==> config.mk <==
export PLATFORM = ihp-sg13g2
export DESIGN_NAME = tick_debouncer
export DESIGN_NICKNAME = d
export VERILOG_FILES = /design/src/rtl/tick_debouncer.sv
export SDC_FILE = /design/constraint.sdc
export NUM_CORES = 1
export LEC_CHECK = 0
export BUFFER_PORTS_ARGS = -buffer_cell sg13g2_buf_2
export CORE_AREA = 20 20 83 86
export DETAILED_ROUTE_END_ITERATION = 12
export DIE_AREA = 0 0 103 106
export GPL_ROUTABILITY_DRIVEN = 0
export HOLD_SLACK_MARGIN = 0.05
export PLACE_DENSITY_LB_ADDON = 0.15
export SLEW_MARGIN = 20
export SYNTH_ARGS = -nofsm -noshare
export SYNTH_HDL_FRONTEND = slang
export SYNTH_SLANG_ARGS = --single-unit
==> constraint.sdc <==
create_clock -name clk -period 0.9 [get_ports clk]
set_input_delay 0.18 -clock clk [delete_from_list [all_inputs] [get_ports clk]]
set_output_delay 0.18 -clock clk [all_outputs]
set_load 0.02 [all_outputs]
==> src/rtl/tick_debouncer.sv <==
// Debounces a raw asynchronous input using an external sample strobe.
// A level change is accepted after DB_TICKS consecutive qualified samples at the new level.
module tick_debouncer #(
    parameter int DB_TICKS = 4
) (
    input  logic       clk,
    input  logic       reset,
    input  logic       tick,
    input  logic       stable,
    input  logic       btn_in,
    output logic       btn_db,
    output logic       rise,
    output logic       fall,
    output logic       busy,
    output logic [1:0] state_dbg
);

    typedef enum logic [1:0] {
        LO      = 2'd0,
        WAIT_HI = 2'd1,
        HI      = 2'd2,
        WAIT_LO = 2'd3
    } state_t;

    localparam logic [7:0] CNT_LAST = 8'(DB_TICKS - 1);

    logic       sync_a;
    logic       sync_b;
    state_t     state;
    state_t     state_n;
    logic [7:0] cnt;
    logic [7:0] cnt_n;
    logic       rise_n;
    logic       fall_n;
    logic       btn_db_n;
    logic       busy_n;
    logic       qual;

    // tick is a one-cycle strobe; it only counts as a sample while stable is high.
    assign qual      = tick & stable;
    assign state_dbg = state;

    always_ff @(posedge clk) begin
        if (!reset) begin
            sync_a <= 1'b0;
            sync_b <= 1'b0;
            state  <= LO;
            cnt    <= 8'd0;
            btn_db <= 1'b0;
            rise   <= 1'b0;
            fall   <= 1'b0;
            busy   <= 1'b0;
        end else begin
            sync_a <= btn_in;
            sync_b <= sync_a;
            state  <= state_n;
            cnt    <= cnt_n;
            btn_db <= btn_db_n;
            rise   <= rise_n;
            fall   <= fall_n;
            busy   <= busy_n;
        end
    end

    always_comb begin
        state_n = state;
        cnt_n   = cnt;
        rise_n  = 1'b0;
        fall_n  = 1'b0;
        if (!stable) begin
            // Losing the tick source abandons any pending change; the level holds.
            if (state == WAIT_HI) begin
                state_n = LO;
                cnt_n   = 8'd0;
            end else if (state == WAIT_LO) begin
                state_n = HI;
                cnt_n   = 8'd0;
            end
        end else if (qual) begin
            case (state)
                LO: begin
                    if (sync_b) begin
                        if (DB_TICKS == 1) begin
                            state_n = HI;
                            rise_n  = 1'b1;
                        end else begin
                            state_n = WAIT_HI;
                            cnt_n   = 8'd1;
                        end
                    end
                end
                WAIT_HI: begin
                    if (!sync_b) begin
                        state_n = LO;
                        cnt_n   = 8'd0;
                    end else if (cnt == CNT_LAST) begin
                        state_n = HI;
                        cnt_n   = 8'd0;
                        rise_n  = 1'b1;
                    end else begin
                        cnt_n = cnt + 8'd1;
                    end
                end
                HI: begin
                    if (!sync_b) begin
                        if (DB_TICKS == 1) begin
                            state_n = LO;
                            fall_n  = 1'b1;
                        end else begin
                            state_n = WAIT_LO;
                            cnt_n   = 8'd1;
                        end
                    end
                end
                WAIT_LO: begin
                    if (sync_b) begin
                        state_n = HI;
                        cnt_n   = 8'd0;
                    end else if (cnt == CNT_LAST) begin
                        state_n = LO;
                        cnt_n   = 8'd0;
                        fall_n  = 1'b1;
                    end else begin
                        cnt_n = cnt + 8'd1;
                    end
                end
                default: begin
                    state_n = LO;
                    cnt_n   = 8'd0;
                end
            endcase
        end
        btn_db_n = (state_n == HI) || (state_n == WAIT_LO);
        busy_n   = (state_n == WAIT_HI) || (state_n == WAIT_LO);
    end

endmodule

==> impl_metrics.ini, run 1 <==
[routing]
wl_per_cell_microns = 18.28
wirelength_microns = 2577
drt_iter0_drc = 27
vias_per_cell = 5.142
vias = 725
ant_nets = 0
dr.pass1.iters = 4
route.detailed.drc = 0

[floorplan]
fp.dieW_microns = 103
dieArea_sq_um = 10920
tapCellCount = 0
num_io_pins = 11
start_util_pct = 38.32
fp-row-count = 16
coreArea_sq_um = 3774
chipHeight_microns = 106

[yosys]
netlist_instances = 88
yosysUniqueCellTypes = 28
yosysWarnings = 1
syn_area_sq_um = 1446
synth-seq-cells = 14
avgSynthCellArea_sq_um = 16.43
ys_seq_area_share_pct = 47.43

[global_routing]
grt_pass1_vias = 766
grt_pass1_wl_microns = 4219
grt_max_degree = 9
grt-ovfl-total = 0
grt_util_all_layers_pct = 3.468
antenna_found_initial = 0

[setup_path]
rr_startpoint = sync_b$_SDFF_PN0_
cp.arrival_ns = 1.07
cp_max_fo = 8
cp.required_ns = 0.95
crit_path_start_kind = flip-flop
endpoint_kind = flip-flop
r2r_cells = 6
cp-startpoint = sync_b$_SDFF_PN0_
crit_type = reg2reg

[timing]
timing.slew.headroom_pct = 90.31
finalCriticalPeriod_ns = 1.017
timing.final.ws_setup_ns = -0.1171
rsz0062_at_grt = true
finalHoldViolCount = 0
worstMarginPinSlew_ns = 0.2430
slew_violations = 0
fmax_mhz = 983.2
fin_hold_ws_ns = 0.1575
drv_fanout = 0
finalCritPeriodShare_pct = 113.0
setup_violations = 11
fin_skew_ns = 0.01241

[power]
p_clk_share_pct = 19.0
p_leak_uw = 0.1234
vdd.ir_drop.worst_v = 0.003027
p_comb_share_pct = 4.9
swShare_pct = 14.80
internal-power_uw = 938.6
p_seq_share_pct = 76.1
p_switching_uw = 163.0
power.density_nw_per_um2 = 588.4

[final_layout]
drive_gt1_share_pct = 19.86
multiInputGateArea_sq_um = 667.7
num_antenna_cells = 0
nNetsFinal = 147
area_delta_synth_final_pct = 29.49
seq_area_sq_um = 693.1
fillers = 240

[clocking]
cts_tree = built
cts_made_buffers = 3
root_buffer = buf_2
clkLatencyLatePin_ns = 0.18
clockBufferDepth = 2
postCtsHoldBufs = 0
htreeDepth = 1
clock_sinks = 14
clkTransAtPathRegs_ns = 0.09

[run_status]
violations = negative setup slack
status = finished, violations left

[placed_design]
hpwl_microns = 1953
pre_cts_ws_ns = -0.1339
io_buffers = 10

[run]
drv_cap = 0

[hold_path]
min_from = btn_in
hp-class = in2reg
holdPathStages = 2
==> final timing paths <==
check,endpoint,slack [ns]
setup / recovery,cnt[5]$_SDFFE_PN0P_,-0.12
hold / removal,sync_a$_SDFF_PN0_,0.16
setup reg to reg,cnt[5]$_SDFFE_PN0P_,-0.12
hold reg to reg,sync_b$_SDFF_PN0_,0.27
==> layout by cell type (no fill, tap or decap), types with 3 or more instances in the layout <==
cell type and count:
buf_1 25, buf_2 19, tiehi 14, dfrbpq_1 10, inv_1 9, nand3_1 8, a221oi_1 7, nand2b_1 5
and2_1 5, nand2_1 4, a21o_1 4, dfrbpq_2 4, o21ai_1 3
==> power by group through the flow <==
stage / logic [uW] / registers [uW] / clock network (uW)
3_3_place_gp: 50.9 / 858 / 0
5_1_grt: 61.8 / 836 / 241
2_1_floorplan: 35.5 / 859 / 0
6_report: 54.3 / 839 / 209
4_1_cts: 52.9 / 837 / 219
3_5_place_dp: 51.7 / 858 / 0
==> Yosys cell counts <==
library cell / n / area, sq um
inv_1: 10 / 54.43
and4_1: 1 / 14.52
buf_2: 1 / 9.072
nor2_1: 2 / 14.52
nor2b_1: 2 / 18.14
nand2b_1: 5 / 45.36
nand3b_1: 2 / 25.40
buf_1: 2 / 14.52
and3_1: 1 / 12.70
a21oi_1: 3 / 27.22
xnor2_1: 2 / 29.03
nand2_1: 4 / 29.03
tiehi: 1 / 7.258
mux2_1: 2 / 36.29
buf_8: 1 / 23.59
nand4_1: 1 / 10.89
dfrbpq_1: 14 / 685.8
nor4_2: 1 / 21.77
a21o_1: 4 / 50.80
xor2_1: 1 / 14.52
a221oi_1: 7 / 101.6
nor4_1: 1 / 10.89
and2_1: 5 / 45.36
o21ai_1: 3 / 27.22
nand3_1: 8 / 72.58
a22oi_1: 1 / 10.85
or4_1: 1 / 14.52
nor3_1: 2 / 18.14
==> through the flow <==
step	area, sq um	utilization [%]	cells	power [uW]	TNS, ns
floorplan	1568	-	101	894.5	-0.05512
global placement	1774	47.02	132	909.3	-0.7570
detailed placement	1774	47.02	132	910.1	-0.8733
CTS	1872	49.62	142	1109	-0.7152
global route	1872	49.62	141	1139	-1.352
finish	1872	49.62	141	1102	-0.5975
==> state kept, by name, indices dropped and copies added, names as in the netlist <==
register and flops:
btn_db 1, busy 1, cnt 8, fall 1
rise 1, sync_a 1, sync_b 1
==> worst max-delay path, stage by stage (launching register included) <==
cell      delay, ns
dfrbpq_2       0.21
xnor2_1        0.10
a221oi_1       0.14
buf_2          0.15
buf_1          0.10
nand3_1        0.07
a221oi_1       0.13
==> logic make-up after synthesis <==
| group | after synthesis | share of synthesized area [%] |
|---|---|---|
| simple gates | 36 | 24.47 |
| other cells | 1 | 0.5019 |
| mux | 2 | 2.509 |
| flops | 14 | 47.43 |
| buf+inv | 14 | 7.027 |
| compound gates | 18 | 15.05 |
| xor+xnor | 3 | 3.011 |
==> layer usage <==
| layer | routed length (microns) | GRT usage, % |
|---|---|---|
| Metal5 | 0 | 0 |
| Metal4 | 13 | 0 |
| Metal2 | 1441 | 8.828 |
| Metal3 | 1122 | 5.530 |
==> final cells by class <==
| cell class | instances | share of cell area, % |
|---|---|---|
| tie cells | 14 | 5.426 |
| clock buffers | 4 | 1.841 |
| flip-flops and latches | 14 | 37.02 |
| multi-input cells | 59 | 35.66 |
| inverters | 10 | 3.004 |
| repair buffers | 40 | 17.05 |
==> repair_timing <==
action / CTS / global route
setup buffers: 6 / 0
pin swaps: 13 / 8
setup endpoints to repair: 12 / 12
gates cloned: 0 / 0
resized for setup: 5 / 5
No activity file was read; power rests on OpenSTA's default activity.
==> run 2: changes to the inputs <==
==> constraint.sdc (replaced) <==
create_clock -name clk -period 1 [get_ports clk]
set_input_delay 0.2 -clock clk [delete_from_list [all_inputs] [get_ports clk]]
set_output_delay 0.2 -clock clk [all_outputs]
set_load 0.02 [all_outputs]
==> impl_metrics.ini, run 2 (synthesized netlist as in run 1, its figures left out) <==
[routing]
route.detailed.drc = 0
dr.pass1.iters = 4
wl_per_cell_microns = 19.99
vias_per_cell = 5.543
dr_wl_metal4_microns = 45
dr.max_layer_used = Metal4
vias = 715
wirelength_microns = 2579
wirelength_metal2_microns = 1353
metal3_length_microns = 1180
ant_nets = 0
drt_iter0_drc = 68

[final_layout]
fillers = 241
area_delta_synth_final_pct = 22.96
nNetsFinal = 135
drive_gt1_share_pct = 20.16
num_antenna_cells = 0
final_cell_mix = buf_2, buf_1, tiehi, inv_1
largest_reg_flops = 8
top_register = cnt

[setup_path]
cp_max_fo = 7
cp.arrival_ns = 1.04
endpoint_kind = flip-flop
slowest_delay_ns = 0.24
crit_top_cell = a221oi_1
path_buf_inv = 2
crit_type = reg2reg
crit_path_start_kind = flip-flop
path_delay_family = compound AO/OA/AOI/OAI gates
crit_slowest_cell = dfrbpq_2
cp.required_ns = 1.05
cp_cell_sequence = inv_1 -> a221oi_1 -> buf_2 -> nand3_1 -> a221oi_1

[timing]
worstMarginPinSlew_ns = 0.2272
timing.final.ws_setup_ns = 0.01116
finalHoldViolCount = 0
rsz0062_at_grt = true
finalCriticalPeriod_ns = 0.9888
fin_setup_tns_ns = 0
finalCritPeriodShare_pct = 98.88
fin_skew_ns = 0.01166
fin_hold_ws_ns = 0.1682
fmax_mhz = 1011
drv_fanout = 0
timing.slew.headroom_pct = 90.94
setup_violations = 0
slew_violations = 0

[global_routing]
grt_pass1_wl_microns = 4312
grt_pass1_vias = 718
antenna_found_initial = 0
grt_util_all_layers_pct = 3.718
grt_max_degree = 9
grt-ovfl-total = 0

[floorplan]
tapCellCount = 0
num_io_pins = 11
start_util_pct = 38.32
fp-row-count = 16
dieArea_sq_um = 10920
coreArea_sq_um = 3774
fp.dieW_microns = 103
chipHeight_microns = 106

[clocking]
cts_tree = built
root_buffer = buf_2
clock_sinks = 14
clockBufferDepth = 2
htreeDepth = 1
clkTransAtPathRegs_ns = 0.09
clkLatencyLatePin_ns = 0.19
cts_made_buffers = 3

[power]
p_seq_share_pct = 76.3
p_leak_uw = 0.1278
power_uw = 991.1
power.density_nw_per_um2 = 557.4
p_clk_share_pct = 19.2
internal-power_uw = 843.0
swShare_pct = 14.93
p_comb_share_pct = 4.6
vdd.ir_drop.worst_v = 0.002420
p_switching_uw = 147.9

[placed_design]
hpwl_microns = 2000
pre_cts_ws_ns = -0.04745
io_buffers = 10

[run_status]
status = finished clean

[hold_path]
hp-class = in2reg

[run]
drv_cap = 0
## run 2: cell types whose count changed in the layout (fill, tap and decap cells not counted)
cell / previous run / this run
buf_1: 25 / 16
buf_2: 19 / 16
dfrbpq_1: 10 / 8
dfrbpq_2: 4 / 6
inv_1: 9 / 10
inv_2: 1 / 0
nor3_1: 2 / 1
nor3_2: 0 / 1
nor4_1: 0 / 1
nor4_2: 2 / 1
## run 2: routing by layer
layer | track usage (%) | vias up
Metal5 | 0 | -
Metal4 | 0 | 0
Metal3 | 5.727 | 9
Metal2 | 9.747 | 315
Metal1 | - | 391
## run 2: path summary, 6_finish.rpt
| kind | slack, ns | startpoint | cells after the start | endpoint |
|---|---|---|---|---|
| worst max-delay path | 0.01 | busy$_SDFF_PN0_ | 5 | cnt[7]$_SDFFE_PN0P_ |
| worst min-delay path | 0.17 | btn_in | 2 | sync_a$_SDFF_PN0_ |
| worst max register to register | 0.01 | busy$_SDFF_PN0_ | 5 | cnt[7]$_SDFFE_PN0P_ |
| worst min register to register | 0.28 | sync_a$_SDFF_PN0_ | 1 | sync_b$_SDFF_PN0_ |
## run 2: timing repair
item,in CTS,in global routing
pin swaps,2,12
endpoints found under the setup margin,7,12
gates resized for setup,2,8
hold buffers,0,0
setup buffers,2,2
## run 2: area by class of cell
class	instances	area [sq um]	area share, %
Multi-Input combinational cell	59	664.1	37.35
Tie cell	14	101.6	5.714
Inverter	10	54.43	3.061
Timing Repair Buffer	28	226.8	12.76
Clock buffer	4	34.47	1.939
Sequential cell	14	696.7	39.18
## run 2: stage by stage
step           std cells  cell area, sq um  utilization (%)
2_1_floorplan        101              1542                -
3_3_place_gp         121              1689            44.76
3_5_place_dp         121              1689            44.76
4_1_cts              127              1742            46.15
5_1_grt              129              1778            47.12
6_report             129              1778            47.12
## run 2: power by group through the flow
stage / clock network (uW) / logic (uW) / registers [uW]
after floorplan: 0 / 28.3 / 773
after global placement: 0 / 42.4 / 773
after detailed placement: 0 / 43.1 / 773
after CTS: 203 / 43.5 / 753
after global routing: 223 / 50.8 / 752
final: 190 / 45.2 / 756
==> run 3: changes to the inputs <==
--- a/config.mk
+++ b/config.mk
@@ -5,6 +5,7 @@
 export SDC_FILE = /design/constraint.sdc
 export NUM_CORES = 1
 export LEC_CHECK = 0
+export ABC_AREA = 1
 export BUFFER_PORTS_ARGS = -buffer_cell sg13g2_buf_2
 export CORE_AREA = 20 20 83 86
 export DETAILED_ROUTE_END_ITERATION = 12
==> impl_metrics.ini, run 3 <==
[yosys]
synth_comb_area_leader = simple AND/OR/NAND/NOR gates
synth.area.top_cells = dfrbpq_1, nand2_1, nand3_1
synth-seq-cells = 14
syn_area_sq_um = 1388
ys_seq_area_share_pct = 49.41
synth-simple-area-share_pct = 30.85
synth_xor_area_share_pct = 2.092
netlist_instances = 98
synthMuxAreaShare_pct = 0
synth.largest_area_cell = dfrbpq_1
post-synth-top-count-cell = nand2_1
synth_top_cell_area_share_pct = 49.41
yosysWarnings = 1
yosysUniqueCellTypes = 21
synth_ff_type = dfrbpq_1
yosys-top-cells-count = nand2_1, inv_1, dfrbpq_1
synth_compound_area_share_pct = 8.102
avgSynthCellArea_sq_um = 14.16

[final_layout]
final_common_cell = nand2_1
drive_gt1_share_pct = 16.92
multiInputGateArea_sq_um = 573.4
final_core_util_pct = 43.75
fillers = 246
top_register = cnt
design_area_sq_um = 1651
num_antenna_cells = 0
nNetsFinal = 136
seq_area_sq_um = 689.5
final_cell_mix = nand2_1, inv_1, tiehi, buf_2, dfrbpq_1
final_cells = 130
area_delta_synth_final_pct = 18.95
largest_reg_flops = 8

[setup_path]
endpoint_kind = flip-flop
crit_slowest_cell = dfrbpq_2
path_buf_inv = 1
r2r_cells = 7
crit_path_start_kind = flip-flop
cp_cell_sequence = xor2_1 -> nand2_2 -> a21oi_2 -> buf_8 -> nand3_1 -> nand2_1 -> nor2b_2
r2r_end = cnt[4]$_SDFFE_PN0P_
rr_startpoint = sync_b$_SDFF_PN0_
regToRegSetupSlack_ns = 0.02
worst-path-stages = 7
crit_type = reg2reg
slowest_delay_ns = 0.21
cp.arrival_ns = 1.05
cp.required_ns = 1.07
path_delay_family = simple AND/OR/NAND/NOR gates
cp_max_fo = 8

[floorplan]
tapCellCount = 0
chipHeight_microns = 106
fp-row-count = 16
start_util_pct = 36.78
dieArea_sq_um = 10920
num_io_pins = 11
coreArea_sq_um = 3774
fp.dieW_microns = 103

[global_routing]
grt_util_all_layers_pct = 3.227
grt_max_degree = 9
grt-ovfl-total = 0
grt_pass1_vias = 686
antenna_found_initial = 0
grt_pass1_wl_microns = 3765

[power]
p_comb_share_pct = 4.5
p_seq_share_pct = 76.4
power.density_nw_per_um2 = 599.2
vdd.ir_drop.worst_v = 0.003308
p_clk_share_pct = 19.1
internal-power_uw = 842.1
p_leak_uw = 0.1359
swShare_pct = 14.87
p_switching_uw = 147.1

[routing]
wl_per_cell_microns = 16.95
wirelength_microns = 2204
drt_iter0_drc = 64
route.detailed.drc = 0
ant_nets = 0
dr.pass1.iters = 4
vias = 668
vias_per_cell = 5.138

[timing]
fin_skew_ns = 0.008160
worstMarginPinSlew_ns = 0.1585
finalCriticalPeriod_ns = 0.9808
fmax_mhz = 1020
fin_setup_tns_ns = 0
drv_fanout = 0
timing.slew.headroom_pct = 93.68
finalCritPeriodShare_pct = 98.08
finalHoldViolCount = 0
setup_violations = 0
slew_violations = 0
rsz0062_at_grt = true

[clocking]
clkLatencyLatePin_ns = 0.18
cts_tree = built
htreeDepth = 1
postCtsHoldBufs = 0
cts_made_buffers = 3
clkTransAtPathRegs_ns = 0.09
clock_sinks = 14
clockBufferDepth = 2
root_buffer = buf_2

[hold_path]
hp-class = in2reg
min_to = sync_a$_SDFF_PN0_
holdPathStages = 3
min_from = btn_in

[placed_design]
dpl-instance-area_sq_um = 1597
io_buffers = 10
dpl.cell_count = 124
hpwl_microns = 1706

[run_status]
status = finished clean

[run]
drv_cap = 0
==> run 3: changes by cell type in the layout (fill, tap and decap cells not counted), moves of 5 or more <==
cell / before / now
inv_1: 10 / 16
buf_1: 16 / 8
a221oi_1: 7 / 0
nand2_1: 4 / 21
and2_1: 5 / 0
==> run 3: area by class of cell <==
type / count / area share, %
clock buffer: 4 / 2.088
inverter: 16 / 5.275
multi-input combinational: 64 / 34.73
sequential: 14 / 41.76
tie: 14 / 6.154
timing repair buffer: 18 / 10.00
==> run 3: power groups by stage <==
stage	registers (uW)	clock network, uW	logic, uW
after floorplan	774	0	26.6
after global placement	773	0	42.5
after detailed placement	774	0	43.3
after CTS	754	201	44.1
after global routing	752	225	50.6
final	756	188	44.9
==> run 3: worst reg2reg max path: cells and delay by family (launching register included) <==
family	cells	stage delay [ns]
xor gates and xnor gates	1	0.12
buffers and inverters	1	0.10
AOI/OAI and AO/OA	1	0.11
and+or+nand+nor	4	0.34
DFF	1	0.21
==> run 3: metal layers <==
metal	up-vias	GRT usage [%]	wire [microns]
Metal3	21	4.641	931
Metal1	370	-	-
Metal4	0	0.1379	142
Metal2	277	8.782	1130
Metal5	-	0	0
==> run 3: worst max path at each step <==
stage                       from  slack, ns                  end
5_1_grt        btn_db$_SDFF_PN0_      -0.06  cnt[2]$_SDFFE_PN0P_
2_1_floorplan  btn_db$_SDFF_PN0_       0.05  cnt[2]$_SDFFE_PN0P_
3_5_place_dp              stable      -0.02  cnt[5]$_SDFFE_PN0P_
3_3_place_gp              stable      0.003  cnt[5]$_SDFFE_PN0P_
6_report       sync_b$_SDFF_PN0_       0.02  cnt[4]$_SDFFE_PN0P_
4_1_cts        sync_b$_SDFF_PN0_      0.002  cnt[5]$_SDFFE_PN0P_
==> run 3: per-stage QoR <==
step / worst slack [ns] / hold WS, ns / power [uW]
after floorplan: 0.04981 / 0.2388 / 800.9
after global placement: 0.002984 / 0.2489 / 815.8
after detailed placement: -0.02421 / 0.2507 / 816.8
after CTS: 0.001631 / 0.1525 / 999.2
after global routing: -0.06227 / 0.1524 / 1028
final: 0.01923 / 0.1636 / 989.3
==> run 3: kinds of logic after synthesis <==
family / count (synthesis)
and+or+nand+nor: 51
buffers and inverters: 19
DFF: 14
AOI/OAI and AO/OA: 11
xor gates and xnor gates: 2
other: 1
==> run 3: what timing repair did <==
item	in CTS	in global routing
setup endpoints to repair	2	11
setup buffers	1	1
endpoints found under the hold margin	0	0
pin swaps	1	2
gates cloned	0	0
resized for setup	0	2
